==> config.mk <==
export PLATFORM = asap7
export DESIGN_NAME = obsidian_wb_port_arbiter
export DESIGN_NICKNAME = d
export VERILOG_FILES = /design/src/rtl/obsidian_pkg.sv /design/src/rtl/obsidian_mc_fifo.sv /design/src/rtl/obsidian_wb_port_arbiter.sv
export SDC_FILE = /design/constraint.sdc
export NUM_CORES = 1
export LEC_CHECK = 0
export BUFFER_PORTS_ARGS = -buffer_cell BUFx2_ASAP7_75t_R
export CAP_MARGIN = 5
export CORE_AREA = 1 1 14.6 14.8
export CORNER = TC
export DETAILED_ROUTE_END_ITERATION = 16
export DIE_AREA = 0 0 15.6 15.8
export GPL_ROUTABILITY_DRIVEN = 1
export PLACE_DENSITY = 0.79
export SLEW_MARGIN = 40
export SYNTH_ARGS = -nofsm -noshare
export SYNTH_HDL_FRONTEND = slang
export SYNTH_SLANG_ARGS = --single-unit
==> constraint.sdc <==
# times in ps, capacitances in fF
create_clock -name clk -period 406 [get_ports clk]
set_input_delay 101.5 -clock clk [delete_from_list [all_inputs] [get_ports clk]]
set_output_delay 101.5 -clock clk [all_outputs]
set_load 5 [all_outputs]
==> src/rtl/obsidian_pkg.sv <==
// Shared writeback bus field positions, arbiter FSM encoding and the
// multi-cycle result FIFO entry layout.
package obsidian_pkg;
  localparam int WB_REGWRITE = 37;
  localparam int WB_DATA_HI  = 36;
  localparam int WB_DATA_LO  = 5;
  localparam int WB_ADDR_HI  = 4;
  localparam int WB_ADDR_LO  = 0;
  localparam int REG_ADDR_W  = 5;
  localparam int WORD_W      = 32;
  localparam int WB_W        = 38;

  typedef enum logic [0:0] {
    ARB_NORMAL = 1'b0,
    ARB_STALL  = 1'b1
  } arb_state_e;

  typedef struct packed {
    logic                  live;
    logic [REG_ADDR_W-1:0] addr;
    logic [WORD_W-1:0]     data;
  } mc_entry_t;
endpackage

==> src/rtl/obsidian_mc_fifo.sv <==
// Multi-cycle result FIFO with a parallel kill-by-address port that clears
// the live bit of buffered entries overwritten by a younger pipeline write.
module obsidian_mc_fifo
  import obsidian_pkg::*;
#(
  parameter int DEPTH = 2
) (
  input  logic                  clk,
  input  logic                  rst,
  input  logic                  push_i,
  input  logic [REG_ADDR_W-1:0] push_addr_i,
  input  logic [WORD_W-1:0]     push_data_i,
  input  logic                  pop_i,
  input  logic                  kill_i,
  input  logic [REG_ADDR_W-1:0] kill_addr_i,
  output logic                  full_o,
  output logic                  empty_o,
  output logic                  empty_nxt_o,
  output mc_entry_t             head_o
);
  localparam int AW = $clog2(DEPTH);

  logic [AW:0] rd_q, rd_d, wr_q, wr_d;
  mc_entry_t   mem_q [DEPTH];
  mc_entry_t   mem_d [DEPTH];

  assign full_o      = (rd_q[AW] != wr_q[AW]) && (rd_q[AW-1:0] == wr_q[AW-1:0]);
  assign empty_o     = (rd_q == wr_q);
  assign empty_nxt_o = (rd_d == wr_d);
  assign head_o      = mem_q[rd_q[AW-1:0]];

  always_comb begin
    mem_d = mem_q;
    wr_d  = wr_q + {{AW{1'b0}}, push_i};
    rd_d  = rd_q + {{AW{1'b0}}, pop_i};
    for (int i = 0; i < DEPTH; i++) begin
      if (kill_i && mem_q[i].addr == kill_addr_i) mem_d[i].live = 1'b0;
    end
    // The written slot is never valid, so it may safely override the kill loop.
    if (push_i) begin
      mem_d[wr_q[AW-1:0]].live = !(kill_i && push_addr_i == kill_addr_i);
      mem_d[wr_q[AW-1:0]].addr = push_addr_i;
      mem_d[wr_q[AW-1:0]].data = push_data_i;
    end
  end

  always_ff @(posedge clk) begin
    if (rst) begin
      rd_q <= '0;
      wr_q <= '0;
      for (int i = 0; i < DEPTH; i++) mem_q[i] <= '0;
    end else begin
      rd_q  <= rd_d;
      wr_q  <= wr_d;
      mem_q <= mem_d;
    end
  end
endmodule

==> src/rtl/obsidian_wb_port_arbiter.sv <==
// Register-file write port arbiter: pipeline writeback always wins, multi-cycle
// results wait in a FIFO, and a starving FIFO head requests writeback bubbles.
module obsidian_wb_port_arbiter
  import obsidian_pkg::*;
#(
  parameter int DEPTH        = 2,
  parameter int STARVE_LIMIT = 4
) (
  input  logic                  clk,
  input  logic                  rst,
  input  logic [WB_W-1:0]       wb_id,
  input  logic                  mc_valid,
  input  logic [REG_ADDR_W-1:0] mc_addr,
  input  logic [WORD_W-1:0]     mc_data,
  output logic                  mc_ready,
  output logic                  rf_we,
  output logic [REG_ADDR_W-1:0] rf_waddr,
  output logic [WORD_W-1:0]     rf_wdata,
  output logic                  pipe_stall
);
  localparam int CW = $clog2(STARVE_LIMIT + 1);

  logic                  pipe_we;
  logic [REG_ADDR_W-1:0] pipe_addr;
  logic [WORD_W-1:0]     pipe_data;
  logic                  full, empty, empty_nxt, push, pop, denied;
  mc_entry_t             head;

  logic                  rf_we_q, rf_we_d;
  logic [REG_ADDR_W-1:0] rf_waddr_q, rf_waddr_d;
  logic [WORD_W-1:0]     rf_wdata_q, rf_wdata_d;
  arb_state_e            state_q, state_d;
  logic [CW-1:0]         wait_q, wait_d;

  assign pipe_we   = wb_id[WB_REGWRITE];
  assign pipe_addr = wb_id[WB_ADDR_HI:WB_ADDR_LO];
  assign pipe_data = wb_id[WB_DATA_HI:WB_DATA_LO];

  assign mc_ready = !full && !rst;
  assign push     = mc_valid && mc_ready;
  assign pop      = !pipe_we && !empty;
  assign denied   = pipe_we && !empty;

  obsidian_mc_fifo #(.DEPTH(DEPTH)) u_fifo (
    .clk         (clk),
    .rst         (rst),
    .push_i      (push),
    .push_addr_i (mc_addr),
    .push_data_i (mc_data),
    .pop_i       (pop),
    .kill_i      (pipe_we),
    .kill_addr_i (pipe_addr),
    .full_o      (full),
    .empty_o     (empty),
    .empty_nxt_o (empty_nxt),
    .head_o      (head)
  );

  always_comb begin
    rf_we_d    = 1'b0;
    rf_waddr_d = rf_waddr_q;
    rf_wdata_d = rf_wdata_q;
    if (pipe_we) begin
      rf_we_d    = 1'b1;
      rf_waddr_d = pipe_addr;
      rf_wdata_d = pipe_data;
    end else if (pop) begin
      // A killed entry still burns its slot, just without the write strobe.
      rf_we_d    = head.live;
      rf_waddr_d = head.addr;
      rf_wdata_d = head.data;
    end
  end

  always_comb begin
    state_d = state_q;
    wait_d  = '0;
    if (denied) wait_d = (wait_q == CW'(STARVE_LIMIT)) ? wait_q : wait_q + 1'b1;
    case (state_q)
      ARB_NORMAL: if (denied && wait_q == CW'(STARVE_LIMIT - 1)) state_d = ARB_STALL;
      ARB_STALL: begin
        if (empty_nxt) begin
          state_d = ARB_NORMAL;
          wait_d  = '0;
        end
      end
      default: state_d = ARB_NORMAL;
    endcase
  end

  always_ff @(posedge clk) begin
    if (rst) begin
      rf_we_q    <= 1'b0;
      rf_waddr_q <= '0;
      rf_wdata_q <= '0;
      state_q    <= ARB_NORMAL;
      wait_q     <= '0;
    end else begin
      rf_we_q    <= rf_we_d;
      rf_waddr_q <= rf_waddr_d;
      rf_wdata_q <= rf_wdata_d;
      state_q    <= state_d;
      wait_q     <= wait_d;
    end
  end

  assign rf_we      = rf_we_q;
  assign rf_waddr   = rf_waddr_q;
  assign rf_wdata   = rf_wdata_q;
  assign pipe_stall = (state_q == ARB_STALL);
endmodule

==> asap7_excerpts/config.mk <==
# Some lines of asap7/config.mk
# The design's config.mk overrides what is set with ?=.
export DONT_USE_CELLS          = *x1p*_ASAP7* *xp*_ASAP7*
export DONT_USE_CELLS          += SDF* ICG*
export IO_PLACER_H             ?= M4
export IO_PLACER_V             ?= M5
export MIN_ROUTING_LAYER       ?= M2
export MIN_CLK_ROUTING_LAYER   ?= M4
export MAX_ROUTING_LAYER       ?= M7
==> asap7_excerpts/tech.lef <==
# Some lines of asap7/lef/asap7_tech_1x_201209.lef
LAYER M2
  TYPE ROUTING ;
  DIRECTION HORIZONTAL ;
  WIDTH 0.018 ;
  PITCH 0.045 0.036 ;
END M2
LAYER M3
  TYPE ROUTING ;
  DIRECTION VERTICAL ;
  PITCH 0.036 ;
  WIDTH 0.018 ;
END M3
LAYER M4
  TYPE ROUTING ;
  DIRECTION HORIZONTAL ;
  PITCH 0.048 ;
  WIDTH 0.024 ;
END M4
LAYER M5
  TYPE ROUTING ;
  DIRECTION VERTICAL ;
  PITCH 0.048 ;
  WIDTH 0.024 ;
END M5
LAYER M6
  TYPE ROUTING ;
  DIRECTION HORIZONTAL ;
  PITCH 0.064 ;
  WIDTH 0.032 ;
END M6
LAYER M7
  TYPE ROUTING ;
  DIRECTION VERTICAL ;
  PITCH 0.064 ;
  WIDTH 0.032 ;
  TYPE ROUTING ;
  DIRECTION VERTICAL ;
END M7
# Some lines of asap7/lef/asap7sc7p5t_28_R_1x_220121a.lef
SITE asap7sc7p5t
  CLASS CORE ;
  SIZE 0.054 BY 0.270 ;
END asap7sc7p5t
==> asap7_excerpts/setRC.tcl <==
# Some lines of asap7/setRC.tcl
# Resistance in kohm and capacitance in fF, per um of wire. Final timing uses extracted values instead.
set_layer_rc -layer M2 -resistance 4.62311E-02 -capacitance 1.84542E-01
set_layer_rc -layer M3 -resistance 3.63251E-02 -capacitance 1.53955E-01
set_layer_rc -layer M4 -resistance 2.03083E-02 -capacitance 1.89434E-01
set_layer_rc -layer M5 -resistance 1.93005E-02 -capacitance 1.71593E-01
set_layer_rc -layer M6 -resistance 1.18619E-02 -capacitance 1.76146E-01
set_layer_rc -layer M7 -resistance 1.25311E-02 -capacitance 1.47030E-01
set_wire_rc -signal -resistance 3.23151E-02 -capacitance 1.73323E-01
set_wire_rc -clock -resistance 5.13971E-02 -capacitance 1.44549E-01
==> asap7_excerpts/cells.lib <==
/* An excerpt, not the whole library; the values are those that the flow read. It holds, for a
   selection of cell families, the type with the most instances after synthesis of run 1. Some cells
   of the worst setup path after layout of run 1 are included. Delay tables are given for some arcs
   of that path, cut to the rows and columns near its slews and loads. Of an arc's conditions, only
   those that set its delay on the path are kept. All files have the units and conditions of the
   first. Other cells, attributes and tables are omitted. */
/* asap7/lib/NLDM/asap7sc7p5t_AO_RVT_TT_nldm_211120.lib.gz */
library (asap7sc7p5t_AO_RVT_TT_nldm_211120) {
  delay_model : table_lookup;
  capacitive_load_unit (1,ff);
  leakage_power_unit : "1pW";
  time_unit : "1ps";
  voltage_unit : "1V";
  input_threshold_pct_fall : 50;
  input_threshold_pct_rise : 50;
  nom_temperature : 25;
  nom_voltage : 0.7;
  output_threshold_pct_fall : 50;
  output_threshold_pct_rise : 50;
  slew_lower_threshold_pct_fall : 10;
  slew_lower_threshold_pct_rise : 10;
  slew_upper_threshold_pct_fall : 90;
  slew_upper_threshold_pct_rise : 90;
  operating_conditions (PVT_0P7V_25C) {
    process : 1;
    temperature : 25;
    voltage : 0.7;
  }
  lu_table_template (delay_template_7x7_x1) {
    variable_1 : input_net_transition;
    variable_2 : total_output_net_capacitance;
  }
  cell (AOI21x1_ASAP7_75t_R) {
    area : 0.11664;
    pin (Y) {
      direction : output;
      function : "(!A1 * !B) + (!A2 * !B)";
      timing () {
        related_pin : "A2";
        timing_sense : negative_unate;
        timing_type : combinational;
        cell_rise (delay_template_7x7_x1) {
          index_1 ("40, 80");
          index_2 ("2.88, 5.76");
          values ( \
            "27.8388, 39.3208", \
            "35.4464, 48.9634" \
          );
        }
      }
    }
    pin (A1) {
      direction : input;
      capacitance : 1.11252;
      rise_capacitance : 1.09883;
      fall_capacitance : 1.11252;
    }
    pin (A2) {
      direction : input;
      capacitance : 0.963289;
      rise_capacitance : 0.963289;
      fall_capacitance : 0.962465;
    }
    pin (B) {
      direction : input;
      capacitance : 1.13437;
      rise_capacitance : 1.13437;
      fall_capacitance : 1.1324;
    }
  }
}
/* asap7/lib/NLDM/asap7sc7p5t_INVBUF_RVT_TT_nldm_220122.lib.gz */
library (asap7sc7p5t_INVBUF_RVT_TT_nldm_211120) {
  lu_table_template (delay_template_7x7_x1) {
    variable_1 : input_net_transition;
    variable_2 : total_output_net_capacitance;
  }
  cell (BUFx2_ASAP7_75t_R) {
    area : 0.0729;
    leakage_power () {
      value : 136.426;
    }
    pin (Y) {
      direction : output;
      function : "A";
      timing () {
        related_pin : "A";
        timing_sense : positive_unate;
        timing_type : combinational;
        cell_rise (delay_template_7x7_x1) {
          index_1 ("40, 80");
          index_2 ("2.88, 5.76, 11.52");
          values ( \
            "31.04, 37.1229, 48.6769", \
            "38.488, 44.615, 56.2311" \
          );
        }
      }
    }
    pin (A) {
      direction : input;
      capacitance : 0.534279;
      rise_capacitance : 0.534279;
      fall_capacitance : 0.53423;
    }
  }
  cell (INVx1_ASAP7_75t_R) {
    area : 0.04374;
    leakage_power () {
      value : 51.1588;
    }
    pin (Y) {
      direction : output;
      function : "!A";
    }
    pin (A) {
      direction : input;
      capacitance : 0.619928;
      rise_capacitance : 0.619928;
      fall_capacitance : 0.619647;
    }
  }
}
/* asap7/lib/NLDM/asap7sc7p5t_OA_RVT_TT_nldm_211120.lib.gz */
library (asap7sc7p5t_OA_RVT_TT_nldm_211120) {
  cell (OA211x2_ASAP7_75t_R) {
    area : 0.11664;
    leakage_power () {
      value : 158.446;
    }
    pin (Y) {
      direction : output;
      function : "(A1 * B * C) + (A2 * B * C)";
    }
    pin (A1) {
      direction : input;
      capacitance : 0.488092;
      rise_capacitance : 0.483123;
      fall_capacitance : 0.488092;
    }
    pin (A2) {
      direction : input;
      capacitance : 0.516908;
      rise_capacitance : 0.516651;
      fall_capacitance : 0.516908;
    }
    pin (B) {
      direction : input;
      capacitance : 0.393812;
      rise_capacitance : 0.393812;
      fall_capacitance : 0.387549;
    }
    pin (C) {
      direction : input;
      capacitance : 0.404454;
      rise_capacitance : 0.404454;
      fall_capacitance : 0.395856;
    }
  }
}
/* asap7/lib/NLDM/asap7sc7p5t_SEQ_RVT_TT_nldm_220123.lib */
library (asap7sc7p5t_SEQ_RVT_TT_nldm_220123) {
  lu_table_template (delay_template_7x7) {
    variable_1 : input_net_transition;
    variable_2 : total_output_net_capacitance;
  }
  cell (DFFHQNx1_ASAP7_75t_R) {
    area : 0.2916;
    leakage_power () {
      value : 229.737;
    }
    pin (QN) {
      direction : output;
      function : "IQN";
    }
    pin (CLK) {
      direction : input;
      capacitance : 0.474736;
      rise_capacitance : 0.474467;
      fall_capacitance : 0.474736;
    }
    pin (D) {
      direction : input;
      capacitance : 0.558822;
      rise_capacitance : 0.558822;
      fall_capacitance : 0.555706;
    }
    ff (IQN,IQNN) {
      clocked_on : "CLK";
      next_state : "!D";
    }
  }
  cell (DFFHQNx2_ASAP7_75t_R) {
    area : 0.30618;
    pin (QN) {
      direction : output;
      function : "IQN";
      timing () {
        related_pin : "CLK";
        timing_sense : non_unate;
        timing_type : rising_edge;
        cell_fall (delay_template_7x7) {
          index_1 ("10, 20");
          index_2 ("1.44, 2.88, 5.76");
          values ( \
            "58.7106, 64.7409, 74.138", \
            "62.0202, 68.0518, 77.445" \
          );
        }
      }
    }
    pin (CLK) {
      direction : input;
      capacitance : 0.474859;
      rise_capacitance : 0.474859;
      fall_capacitance : 0.474516;
    }
    pin (D) {
      direction : input;
      capacitance : 0.559029;
      rise_capacitance : 0.559029;
      fall_capacitance : 0.555874;
    }
    ff (IQN,IQNN) {
      clocked_on : "CLK";
      next_state : "!D";
    }
  }
}
/* asap7/lib/NLDM/asap7sc7p5t_SIMPLE_RVT_TT_nldm_211120.lib.gz */
library (asap7sc7p5t_SIMPLE_RVT_TT_nldm_211120) {
  lu_table_template (delay_template_7x7_x1) {
    variable_1 : input_net_transition;
    variable_2 : total_output_net_capacitance;
  }
  cell (NAND2x1_ASAP7_75t_R) {
    area : 0.08748;
    leakage_power () {
      value : 91.2355;
    }
    pin (Y) {
      direction : output;
      function : "(!A) + (!B)";
    }
    pin (A) {
      direction : input;
      capacitance : 0.990183;
      rise_capacitance : 0.990183;
      fall_capacitance : 0.953971;
    }
    pin (B) {
      direction : input;
      capacitance : 0.990331;
      rise_capacitance : 0.988843;
      fall_capacitance : 0.990331;
    }
  }
  cell (XNOR2x1_ASAP7_75t_R) {
    area : 0.17496;
    pin (Y) {
      direction : output;
      function : "(A * B) + (!A * !B)";
      timing () {
        related_pin : "A";
        timing_sense : positive_unate;
        timing_type : combinational;
        when : "B";
        cell_fall (delay_template_7x7_x1) {
          index_1 ("10, 20, 40, 80");
          index_2 ("5.76, 11.52");
          values ( \
            "33.9543, 50.0417", \
            "37.3107, 53.5036", \
            "42.8573, 59.1928", \
            "50.5731, 66.8038" \
          );
        }
      }
    }
    pin (A) {
      direction : input;
      capacitance : 1.51956;
      rise_capacitance : 1.48636;
      fall_capacitance : 1.51956;
    }
    pin (B) {
      direction : input;
      capacitance : 1.51635;
      rise_capacitance : 1.50544;
      fall_capacitance : 1.51635;
    }
  }
}
# After elaboration in Yosys (flattened, before gate mapping)
# Index checks and enable logic that the tools add are counted.
dict set report totals {
  regBits 122
  input_bits 78
  output_inout_bits 40
  wordCells 75
}
dict set report classes {
  add_sub_neg 3
  magnitude_cmp 3
  eq_ne 9
  n_bitwise 3
  mux 28
  n_reduce_logical 16
}
# op n
set op_table {}
lappend op_table {{$bwmux W76} 3}
lappend op_table {{$mux W38} 4}
lappend op_table {{$demux W38 S1} 3}
lappend op_table {{$mux W32} 3}
lappend op_table {{$mux W76} 1}
lappend op_table {{$mux W37} 1}
lappend op_table {{$eq A5 B5 Y1} 3}
lappend op_table {{$mux W3} 4}
lappend op_table {{$logic_and A1 B1 Y1} 10}
lappend op_table {{$mux W5} 2}
lappend op_table {{$mux W1} 6}
lappend op_table {{$logic_not A1 Y1} 5}
lappend op_table {{$add A2 B1 Y2} 2}
lappend op_table {{$eq A2 B2 Y1} 2}
lappend op_table {{$ge A2 B2 Y1 const B} 2}
lappend op_table {{$not A1 Y2} 2}
lappend op_table {{$add A3 B1 Y3 const B} 1}
lappend op_table {{$eq A3 B2 Y1 const B} 1}
lappend op_table {{$eq A3 B3 Y1 const B} 1}
lappend op_table {{$lt A2 B1 Y1 const B} 1}
lappend op_table {{$pmux W1 S2} 1}
lappend op_table {{$reduce_bool A2 Y1} 1}
lappend op_table {{$eq A1 B1 Y1} 1}
lappend op_table {{$ne A1 B1 Y1} 1}
lappend op_table {{$not A1 Y1} 1}

# Longest topological paths before layout
# Gate-level depths: netlist of run 1.
dict set report logic_depth {
  word_depth 9
  mapped_depth 8
  ltp_nobuf 5
}

# By module
# A second synthesis of run 1 with hierarchy kept.
dict set report unflattened {
  cells_unflattened 708
  hier_area_um2 88.836
}
# module seq_area_each_um2 cells_each area_each_um2 instances
set modules_own_cells {}
lappend modules_own_cells {obsidian_mc_fifo 23.328 437 57.008 1}
lappend modules_own_cells {obsidian_wb_port_arbiter 12.247 271 31.828 1}

# Least setup slack after synthesis of run 1
# No wires, ideal clock.
dict set report synth_path {
  kind {input to register}
  start {input port rst}
  end {register u_fifo.mem_q[32] (netlist name)}
  slack_ps 88.0
  t_required_ps 385.9
  path_buffers 3
  cell_stages 8
  arrival_ps 297.9
  setup_ps 20.1
  cell_sequence {BUFx3 > INVx2 > AND3x1 > OAI21x1 > BUFx3 > BUFx4f > NAND2x1 > OA211x2}
}
dict set report synth_between {
  elab_chain_len 3
}
# element line_no
set synth_lines {}
lappend synth_lines {{start, declared} obsidian_wb_port_arbiter.sv:10} ;# input logic rst,
lappend synth_lines {{$logic_not A1 Y1} obsidian_wb_port_arbiter.sv:39} ;# assign mc_ready = !full && !rst;
lappend synth_lines {{$logic_and A1 B1 Y1} obsidian_wb_port_arbiter.sv:39}
lappend synth_lines {{$logic_and A1 B1 Y1} obsidian_wb_port_arbiter.sv:40} ;# assign push = mc_valid && mc_ready;
lappend synth_lines {{end signal, assigned} obsidian_mc_fifo.sv:55} ;# mem_q <= mem_d;
lappend synth_lines {{end, declared} obsidian_mc_fifo.sv:24} ;# mc_entry_t mem_q [DEPTH];
# Parallel ways exist; a longest one is shown, timed or not.
# A chain may end at the register's enable or synchronous reset.

# Worst setup path after layout of run 1
dict set report layout_path {
  start {register u_fifo.rd_q[0]}
  end {output port mc_ready}
}
dict set report layout_between {
  elab_chain_len 4
}
# element line_no
set layout_lines {}
lappend layout_lines {{start, declared} obsidian_mc_fifo.sv:23} ;# logic [AW:0] rd_q, rd_d, wr_q, wr_d;
lappend layout_lines {{start signal, assigned} obsidian_mc_fifo.sv:53} ;# rd_q <= rd_d;
lappend layout_lines {{$eq A1 B1 Y1} obsidian_mc_fifo.sv:27} ;# assign full_o = (rd_q[AW] != wr_q[AW]) && (rd_q[AW-1:0] == wr_q[AW-1:0]);
lappend layout_lines {{$logic_and A1 B1 Y1} obsidian_mc_fifo.sv:27}
lappend layout_lines {{$logic_not A1 Y1} obsidian_wb_port_arbiter.sv:39}
lappend layout_lines {{$logic_and A1 B1 Y1} obsidian_wb_port_arbiter.sv:39}
lappend layout_lines {{end, declared} obsidian_wb_port_arbiter.sv:15} ;# output logic mc_ready,
# Every way passes these cells.

# Use of the excerpt's cells after synthesis of run 1
# cell_type n area_um2
set synth_cells_by_type {}
lappend synth_cells_by_type {OA211x2 151 17.613}
lappend synth_cells_by_type {NAND2x1 144 12.597}
lappend synth_cells_by_type {DFFHQNx1 122 35.575}
lappend synth_cells_by_type {INVx1 87 3.805}
lappend synth_cells_by_type {BUFx2 43 3.135}
lappend synth_cells_by_type {AOI21x1 2 0.233}
lappend synth_cells_by_type {XNOR2x1 1 0.175}
lappend synth_cells_by_type {{other types (22)} 121 13.282}
lappend synth_cells_by_type {total 671 86.416}

# Worst setup path after layout of run 1, arc by arc
# Extracted parasitics: loads include the wires, and delays are computed at the effective capacitance, not at the whole load.
dict set report layout_launch {
  kind {register to output}
  launch_clk_at_ps 82.5
}
# cell_type arc edge_in_out wire_delay_in_ps in_slew_ps load_cap_fF cell_delay_ps
set layout_path_arcs {}
lappend layout_path_arcs {DFFHQNx2 CLK->QN rise->fall 0.0 14.0 2.90 66.1}
lappend layout_path_arcs {XNOR2x1 A->Y fall->fall 0.2 30.3 9.76 50.5}
lappend layout_path_arcs {AOI21x1 A2->Y fall->rise 1.3 70.3 3.13 34.6}
lappend layout_path_arcs {BUFx2 A->Y rise->rise 0.2 43.0 5.27 36.3}
dict set report layout_path_end {
  arrival_ps 272.3
  t_required_ps 304.5
  slack_ps 32.2
}

==> impl_metrics.json, run 1 <==
{
  "worst-path-max-fanout": 11,
  "cts_resized": 0,
  "cts_sinks": 122,
  "final_core_util_pct": 54.9,
  "ioPinCount": 118,
  "worst_slew_pin_slew_ps": 168,
  "synth_seq_area_share_pct": 41.2,
  "drt-initial-drc-count": 193,
  "hp-class": "in -> reg",
  "criticalPathCategory": "reg -> out",
  "dp_hpwl_um": 1100,
  "grt_overflow_total": 0,
  "rsz0062_at_grt": "no",
  "end_kind": "output port",
  "via_per_inst": 6.97,
  "total_leakage_power_nw": 89.0,
  "vias": 6123,
  "drive_gt1_share_pct": 44.5,
  "h-tree-depth": 4,
  "start_kind": "register",
  "cts_tree": "done",
  "cts_made_buffers": 17,
  "die_width_um": 15.6,
  "gp_congestion": 0.563,
  "core_um2": 183,
  "syn_inst": 671,
  "wl_per_cell_um": 1.88,
  "hold_viol_final": 0,
  "n_fill_cell": 966,
  "ctsHoldBuffers": 0,
  "cts_buffer_depth": 2,
  "area_growth_pct": 16.2,
  "synthFlopType": "DFFHQNx1",
  "postRouteAntennaNets": 0,
  "drc": 0,
  "period_needed_ps": 374,
  "ys_warn_count": 1,
  "fin_ws_ps": 32.2,
  "tns_ps": 0,
  "async_reset_ff_share_pct": 0,
  "grt_max_degree": 77,
  "postSynthAreaPerCell_um2": 0.129,
  "required_ps": 305,
  "postCtsSetupBuffers": 0,
  "grt_pass1_wl_um": 2640,
  "dpl_worst_slack_ps": 71.0,
  "synth_seq_cells": 122,
  "nNetsFinal": 843,
  "first_pass_iters": 4,
  "initial_core_util_pct": 47.2,
  "fin_skew_ps": 6.79,
  "antenna_cells": 0,
  "synth_nets": 749,
  "numPortBuffers": 117,
  "fmax_mhz": 2680,
  "clockRootBuffer": "BUFx4",
  "fp.dieArea_um2": 246,
  "synth.distinct_cells": 29,
  "peakVddDrop_mv": 3.08,
  "cap_violations": 0,
  "grt_pass1_vias": 5557,
  "fp.dieH_um": 15.8,
  "clkTransAtPathRegs_ps": 15,
  "run_status": "finished clean",
  "syn-cell-area_um2": 86.4,
  "min_period_over_period_pct": 92.1,
  "drt_wl_total_um": 1650,
  "final-max-slew-violation-count": 0,
  "grtUsageTotal_pct": 8.29,
  "cp.arrival_ps": 272,
  "rows": 50,
  "pwr_density_cell_nw_per_um2": 10600,
  "relSlewSlack_pct": 47.6,
  "finalSetupViolCount": 0,
  "clkLatencyLatePin_ps": 86
}
==> layout make-up <==
class                   instances  area (um2)  area share (%)
inverters                      88        3.86            3.85
flip-flops and latches        122        35.6            35.4
clock inverters                 5       0.467           0.465
repair buffers                131        9.99            9.95
well taps                     100        2.92            2.90
multi-input cells             405        42.2            42.1
clock buffers                  27        5.35            5.33
==> placed cells by master (no fill, tap or decap), types with 2 or more instances in the layout <==
cell	instances
BUFx6f	4
AOI21x1	2
BUFx3	10
BUFx10	19
OA211x2	151
AND2x2	7
AND4x1	3
DFFHQNx1	121
INVx5	2
AO21x1	35
NOR2x1	6
AO221x1	3
INVx3	2
AND3x1	12
OA21x2	5
OR4x1	3
AOI211x1	4
OR3x1	8
NAND2x1	144
XOR2x2	2
BUFx24	2
XNOR2x2	14
INVx1	87
BUFx2	119
BUFx4f	3
==> metal layers <==
| metal | share of wire, % | wire length, um | up-vias | GRT usage, % |
|---|---|---|---|---|
| M4 | 11 | 180 | 74 | 3.16 |
| M7 | 0 | 0 | - | 0 |
| M3 | 43 | 715 | 366 | 14.6 |
| M2 | 42 | 684 | 3214 | 20.1 |
| M5 | 4.1 | 67 | 0 | 3.10 |
| M1 | - | - | 2469 | - |
| M6 | 0 | 0 | 0 | 0 |
==> where the power goes <==
| group | leakage [nW] | internal [mW] | switching [mW] |
|---|---|---|---|
| logic | 53.2 | 0.101 | 0.108 |
| registers | 27.4 | 0.401 | 0.0224 |
| clock network | 8.49 | 0.277 | 0.152 |
| total | 89.0 | 0.778 | 0.283 |
==> logic make-up after synthesis <==
logic type / after synthesis / share of synthesized area, %
AOI/OAI and AO/OA: 204 / 26.7
xor gates and xnor gates: 17 / 3.17
buffers and inverters: 144 / 9.95
DFF: 122 / 41.2
and+or+nand+nor: 184 / 19.0
==> flip-flops by register name, indices dropped and copies added, names as in the netlist <==
register      cells
rf_we             1
wait_q            3
u_fifo.wr_q       2
rf_wdata         32
u_fifo.mem_q     76
rf_waddr          5
pipe_stall        1
u_fifo.rd_q       2
==> worst max-delay path: stages, from the launching register on <==
cell and delay (ps):
DFFHQNx2 66, XNOR2x1 50, AOI21x1 35, BUFx2 36
==> final timing paths <==
check	from	endpoint	depth (start not counted)	slack [ps]
worst max-delay path	u_fifo.rd_q[0]	mc_ready	3	32
worst min-delay path	rst	rf_waddr[3]	2	44
worst max register to register	u_fifo.rd_q[0]	u_fifo.mem_q[38]	6	74
worst min register to register	rf_waddr[0]	rf_waddr[0]	2	79
==> synthesized netlist by cell type, types with 4 or more instances <==
library cell | instances | share of area [%]
NOR2x1 | 6 | 0.61
AOI211x1 | 4 | 0.81
XNOR2x2 | 14 | 2.6
AO21x1 | 35 | 3.5
OA21x2 | 5 | 0.59
INVx1 | 87 | 4.4
BUFx3 | 5 | 0.51
AND2x2 | 7 | 0.71
BUFx4f | 4 | 0.54
AND3x1 | 12 | 1.2
OA211x2 | 151 | 20
DFFHQNx1 | 122 | 41
BUFx2 | 43 | 3.6
NAND2x1 | 144 | 15
OR3x1 | 8 | 0.81
==> per-stage QoR <==
stage	cell area [um2]	power (mW)	hold WS, ps	cells
CTS	100	1.06	43.0	878
floorplan	86.4	0.605	74.1	671
detailed placement	94.6	0.642	76.7	846
global placement	94.6	0.642	77.4	846
global route	100	1.09	40.5	878
finish	100	1.06	44.5	878
Power figures use the tool's default switching activity.
==> run 2: changes to the inputs <==
ABC_CLOCK_PERIOD_IN_PS = 406   (was not set)
CORE_AREA = 1 1 13.7 13.9   (was 1 1 14.6 14.8)
DIE_AREA = 0 0 14.7 14.9   (was 0 0 15.6 15.8)
HOLD_SLACK_MARGIN = 2.0   (was not set)
PLACE_DENSITY = 0.87   (was 0.79)
==> run 2 against run 1 <==
Effect of this change:
- die area down 11%
- power down 7.0%
- final cell count down 1.3%
- via count up 2.3%
- combinational power about the same
- sequential cell count unchanged
- maximum frequency down 0.25%
- critical endpoint unchanged
==> impl_metrics.json, run 2 (synthesized netlist as in run 1, its figures left out) <==
{
  "drc": 0,
  "power_frac_clock_pct": 35.6,
  "fin_skew_ps": 9.68,
  "largest_register": "u_fifo.mem_q",
  "pwr-share-seq_pct": 43.0,
  "switchingPower_mw": 0.267,
  "relSlewSlack_pct": 27.8,
  "r2r-end": "pipe_stall",
  "worst-path-max-fanout": 11,
  "clkLatencyLatePin_ps": 86,
  "total_leakage_power_nw": 87.2,
  "grt_max_degree": 118,
  "dp_cells": 839,
  "drive_gt1_share_pct": 44.1,
  "drt_wl_total_um": 1720,
  "final_core_util_pct": 61.7,
  "first_pass_iters": 4,
  "numPortBuffers": 117,
  "postRouteAntennaNets": 0,
  "whs_path_depth": 2,
  "via_per_inst": 7.22,
  "hp-class": "in -> reg",
  "clkTransAtPathRegs_ps": 14,
  "ioPinCount": 118,
  "swShare_pct": 27.1,
  "pwr_density_cell_nw_per_um2": 9960,
  "cell_internal_pwr_mw": 0.719,
  "antenna_cells": 0,
  "run_status": "finished clean",
  "ctsHoldBuffers": 0,
  "period_needed_ps": 375,
  "grt_overflow_total": 0,
  "hp-start": "rst",
  "clockRootBuffer": "BUFx4",
  "grt_pass1_vias": 6029,
  "peakVddDrop_mv": 3.06,
  "min_period_over_period_pct": 92.3,
  "fmax_mhz": 2670,
  "h-tree-depth": 4,
  "pwr-share-comb_pct": 21.4,
  "tns_ps": 0,
  "dp_hpwl_um": 1160,
  "end_kind": "output port",
  "cts_tree": "done",
  "cts_sinks": 122,
  "fp.dieArea_um2": 219,
  "final_common_cell": "OA211x2",
  "vias": 6262,
  "area_growth_pct": 14.6,
  "postCtsSetupBuffers": 0,
  "cap_violations": 0,
  "hold_viol_final": 0,
  "reg2regPathDepth": 6,
  "core_um2": 160,
  "criticalPathCategory": "reg -> out",
  "fp.dieH_um": 14.9,
  "worst_slew_pin_slew_ps": 231,
  "required_ps": 305,
  "final_cells": 867,
  "cp.arrival_ps": 273,
  "r2r-start": "u_fifo.rd_q[0]",
  "drt-initial-drc-count": 174,
  "start_kind": "register",
  "cts_resized": 0,
  "grtUsageTotal_pct": 9.76,
  "wl_per_cell_um": 1.98,
  "grt_pass1_wl_um": 2800,
  "finalSetupViolCount": 0,
  "rows": 47,
  "layout_common_cells": "151 x OA211x2, 144 x NAND2x1, 121 x DFFHQNx1",
  "r2r_setup_slack_ps": 77,
  "hold_end": "rf_waddr[3]",
  "rsz0062_at_grt": "no",
  "largest_register_ffs": 76,
  "final-max-slew-violation-count": 0,
  "gp_congestion": 0.549,
  "die_width_um": 14.7,
  "hold_ws_ps": 42.2,
  "nNetsFinal": 842,
  "cts_buffer_depth": 2,
  "cts_made_buffers": 17,
  "initial_core_util_pct": 53.9
}
## run 2: area by class of cell
cell class | instances | area [um2]
clock buffers | 27 | 4.49
well taps | 94 | 2.74
inverters | 88 | 3.86
clock inverters | 1 | 0.0729
multi-input cells | 405 | 42.2
repair buffers | 130 | 10.0
flip-flops and latches | 122 | 35.6
fillers | 800 | 61.3
## run 2: metrics by stage
step / setup slack (ps) / total power, mW / instance area (um2)
floorplan: 88.0 / 0.605 / 86.4
global placement: 66.7 / 0.640 / 94.4
detailed placement: 63.7 / 0.644 / 94.4
CTS: 32.1 / 0.989 / 99.0
global route: 21.0 / 1.01 / 99.0
finish: 31.2 / 0.987 / 99.0
## run 2: how the worst max path moves through the flow
stage,start,endpoint,slack [ps],cells after the start
floorplan,rst,u_fifo.mem_q[32],88,8
global placement,rst,pipe_stall,67,7
detailed placement,rst,pipe_stall,64,7
CTS,u_fifo.wr_q[0],mc_ready,32,3
global route,u_fifo.rd_q[0],mc_ready,21,3
finish,u_fifo.wr_q[0],mc_ready,31,3
## run 2: worst max-delay path: stages, from the launching register on
cell      delay [ps]
DFFHQNx1          63
XNOR2x1           52
AOI21x1           34
BUFx2             36
## run 2: layer usage
metal,routed length (um),vias up,track usage [%]
M4,194,62,3.79
M1,-,2463,-
M6,0,0,0
M7,0,-,0
M2,624,3369,21.5
M3,827,368,18.9
M5,70,0,3.63
## run 2: power by group through the flow
| stage | sequential (mW) | combinational [mW] | clock (mW) |
|---|---|---|---|
| 2_1_floorplan | 0.431 | 0.174 | 0 |
| 3_3_place_gp | 0.433 | 0.207 | 0 |
| 3_5_place_dp | 0.434 | 0.211 | 0 |
| 4_1_cts | 0.424 | 0.212 | 0.353 |
| 5_1_grt | 0.425 | 0.221 | 0.367 |
| 6_report | 0.424 | 0.212 | 0.351 |
==> run 3: changes to the inputs <==
CTS_BUF_LIST = BUFx2_ASAP7_75t_R   (was not set)
==> run 3 against run 2 <==
Effect of this change:
- hold slack better by 1.7 ps
- clock power fell by 50%
- sequential cell count did not move
- setup slack better by 2.0 ps
- sequential power fell by 1%
- die area unchanged
- utilization is 1.6 points lower
- combinational power barely moved
- first-iteration DRC count down 18%
- clock skew decreased by 2.6 ps
- critical path depth stayed put
- final cell count is the same
- critical path type unchanged
- largest cell class unchanged
==> impl_metrics.json, run 3 (synthesized netlist as in run 1, its figures left out) <==
{
  "r2r_setup_slack_ps": 79,
  "n_fill_cell": 820,
  "hp-class": "in -> reg",
  "first_pass_iters": 4,
  "fmax_mhz": 2680,
  "end_kind": "output port",
  "drc": 0,
  "cap_violations": 0,
  "grt_pass1_wl_um": 2770,
  "hold_viol_final": 0,
  "worst-path-max-fanout": 11,
  "hold_ws_ps": 43.9,
  "largest_register_ffs": 76,
  "nNetsFinal": 842,
  "cts_made_buffers": 17,
  "layout_common_cells": "151 x OA211x2, 144 x NAND2x1, 137 x BUFx2",
  "grt_overflow_total": 0,
  "worst_slew_pin_slew_ps": 187,
  "clockRootBuffer": "BUFx2",
  "ioPinCount": 118,
  "r2r-start": "u_fifo.rd_q[0]",
  "whs_path_depth": 2,
  "crit_start": "u_fifo.wr_q[0]",
  "wl_per_cell_um": 1.97,
  "cts_resized": 0,
  "clkTransAtPathRegs_ps": 32,
  "cts_sinks": 122,
  "cp.arrival_ps": 271,
  "via_per_inst": 7.16,
  "finalSetupViolCount": 0,
  "h-tree-depth": 4,
  "die_width_um": 14.7,
  "final-max-slew-violation-count": 0,
  "pwr_density_cell_nw_per_um2": 8360,
  "cts_buffer_depth": 2,
  "sequential_cell_area_um2": 35.6,
  "run_status": "finished clean",
  "relSlewSlack_pct": 41.5,
  "grt_max_degree": 118,
  "p_total_mw": 0.806,
  "rsz0062_at_grt": "no",
  "criticalPathCategory": "reg -> out",
  "dr_wl_m3_um": 812,
  "drt-m2-wl_um": 624,
  "drt-initial-drc-count": 143,
  "fp.dieArea_um2": 219,
  "core_um2": 160,
  "final_common_cell": "OA211x2",
  "numPortBuffers": 117,
  "total_leakage_power_nw": 82.5,
  "largest_register": "u_fifo.mem_q",
  "reg2regPathDepth": 6,
  "postCtsSetupBuffers": 0,
  "clkLatencyLatePin_ps": 81,
  "peakVddDrop_mv": 1.90,
  "postRouteAntennaNets": 0,
  "gp_congestion": 0.549,
  "multi_input_area_um2": 42.2,
  "initial_core_util_pct": 53.9,
  "drive_gt1_share_pct": 44.1,
  "antenna_cells": 0,
  "min_period_over_period_pct": 91.8,
  "required_ps": 305,
  "period_needed_ps": 373,
  "rows": 47,
  "area_growth_pct": 11.5,
  "hp-start": "rst",
  "vias": 6212,
  "drt_wl_total_um": 1710,
  "grtUsageTotal_pct": 9.68,
  "tns_ps": 0,
  "dp_hpwl_um": 1160,
  "ctsHoldBuffers": 0,
  "fp.dieH_um": 14.9,
  "routed-wl-m4_um": 198,
  "cts_tree": "done",
  "r2r-end": "pipe_stall",
  "grt_pass1_vias": 5997,
  "hold_end": "rf_waddr[0]",
  "start_kind": "register",
  "fin_skew_ps": 7.05
}
[run 3: cell types whose count changed in the layout (fill, tap and decap cells not counted)]
cell and change:
BUFx10 -17, BUFx2 +17, BUFx4 -1, BUFx4f -6
INVx2 +7
[run 3: layout make-up]
type                            count  area share [%]
Sequential cell                   122            36.9
Inverter                           88            4.01
Clock inverter                      8           0.499
Clock buffer                       20            1.51
Tap cell                           94            2.84
Multi-Input combinational cell    405            43.8
Timing Repair Buffer              130            10.4
[run 3: worst max path at each step]
| stage | endpoint | slack (ps) | cells past startpoint |
|---|---|---|---|
| after detailed placement | pipe_stall | 64 | 7 |
| after floorplan | u_fifo.mem_q[32] | 88 | 8 |
| after global placement | pipe_stall | 67 | 7 |
| after global routing | mc_ready | 17 | 3 |
| final | mc_ready | 33 | 3 |
| after CTS | mc_ready | 29 | 3 |
[run 3: metrics by stage]
step                utilization [%]  std cells  instance area (um2)  setup WS, ps
floorplan                         -        671                 86.4          88.0
global placement               58.9        839                 94.4          66.7
detailed placement             58.9        839                 94.4          63.7
CTS                            60.1        867                 96.4          28.9
global route                   60.1        867                 96.4          16.9
finish                         60.1        867                 96.4          33.2
[run 3: layer usage]
| layer | share of wire [%] | track usage (%) | vias up |
|---|---|---|---|
| M1 | - | - | 2464 |
| M2 | 37 | 21.3 | 3281 |
| M3 | 48 | 18.6 | 397 |
| M4 | 12 | 3.64 | 70 |
| M5 | 4.3 | 3.92 | 0 |
| M6 | 0 | 0 | 0 |
| M7 | 0 | 0 | - |
[run 3: report_power, final]
group | switching [mW] | internal, mW
Combinational | 0.110 | 0.101
Clock | 0.122 | 0.0541
Sequential | 0.0225 | 0.396
Total | 0.254 | 0.551
[run 3: worst max-delay path: stages, from the launching register on]
cell	delay, ps
DFFHQNx1	68
XNOR2x1	52
AOI21x1	34
BUFx2	36
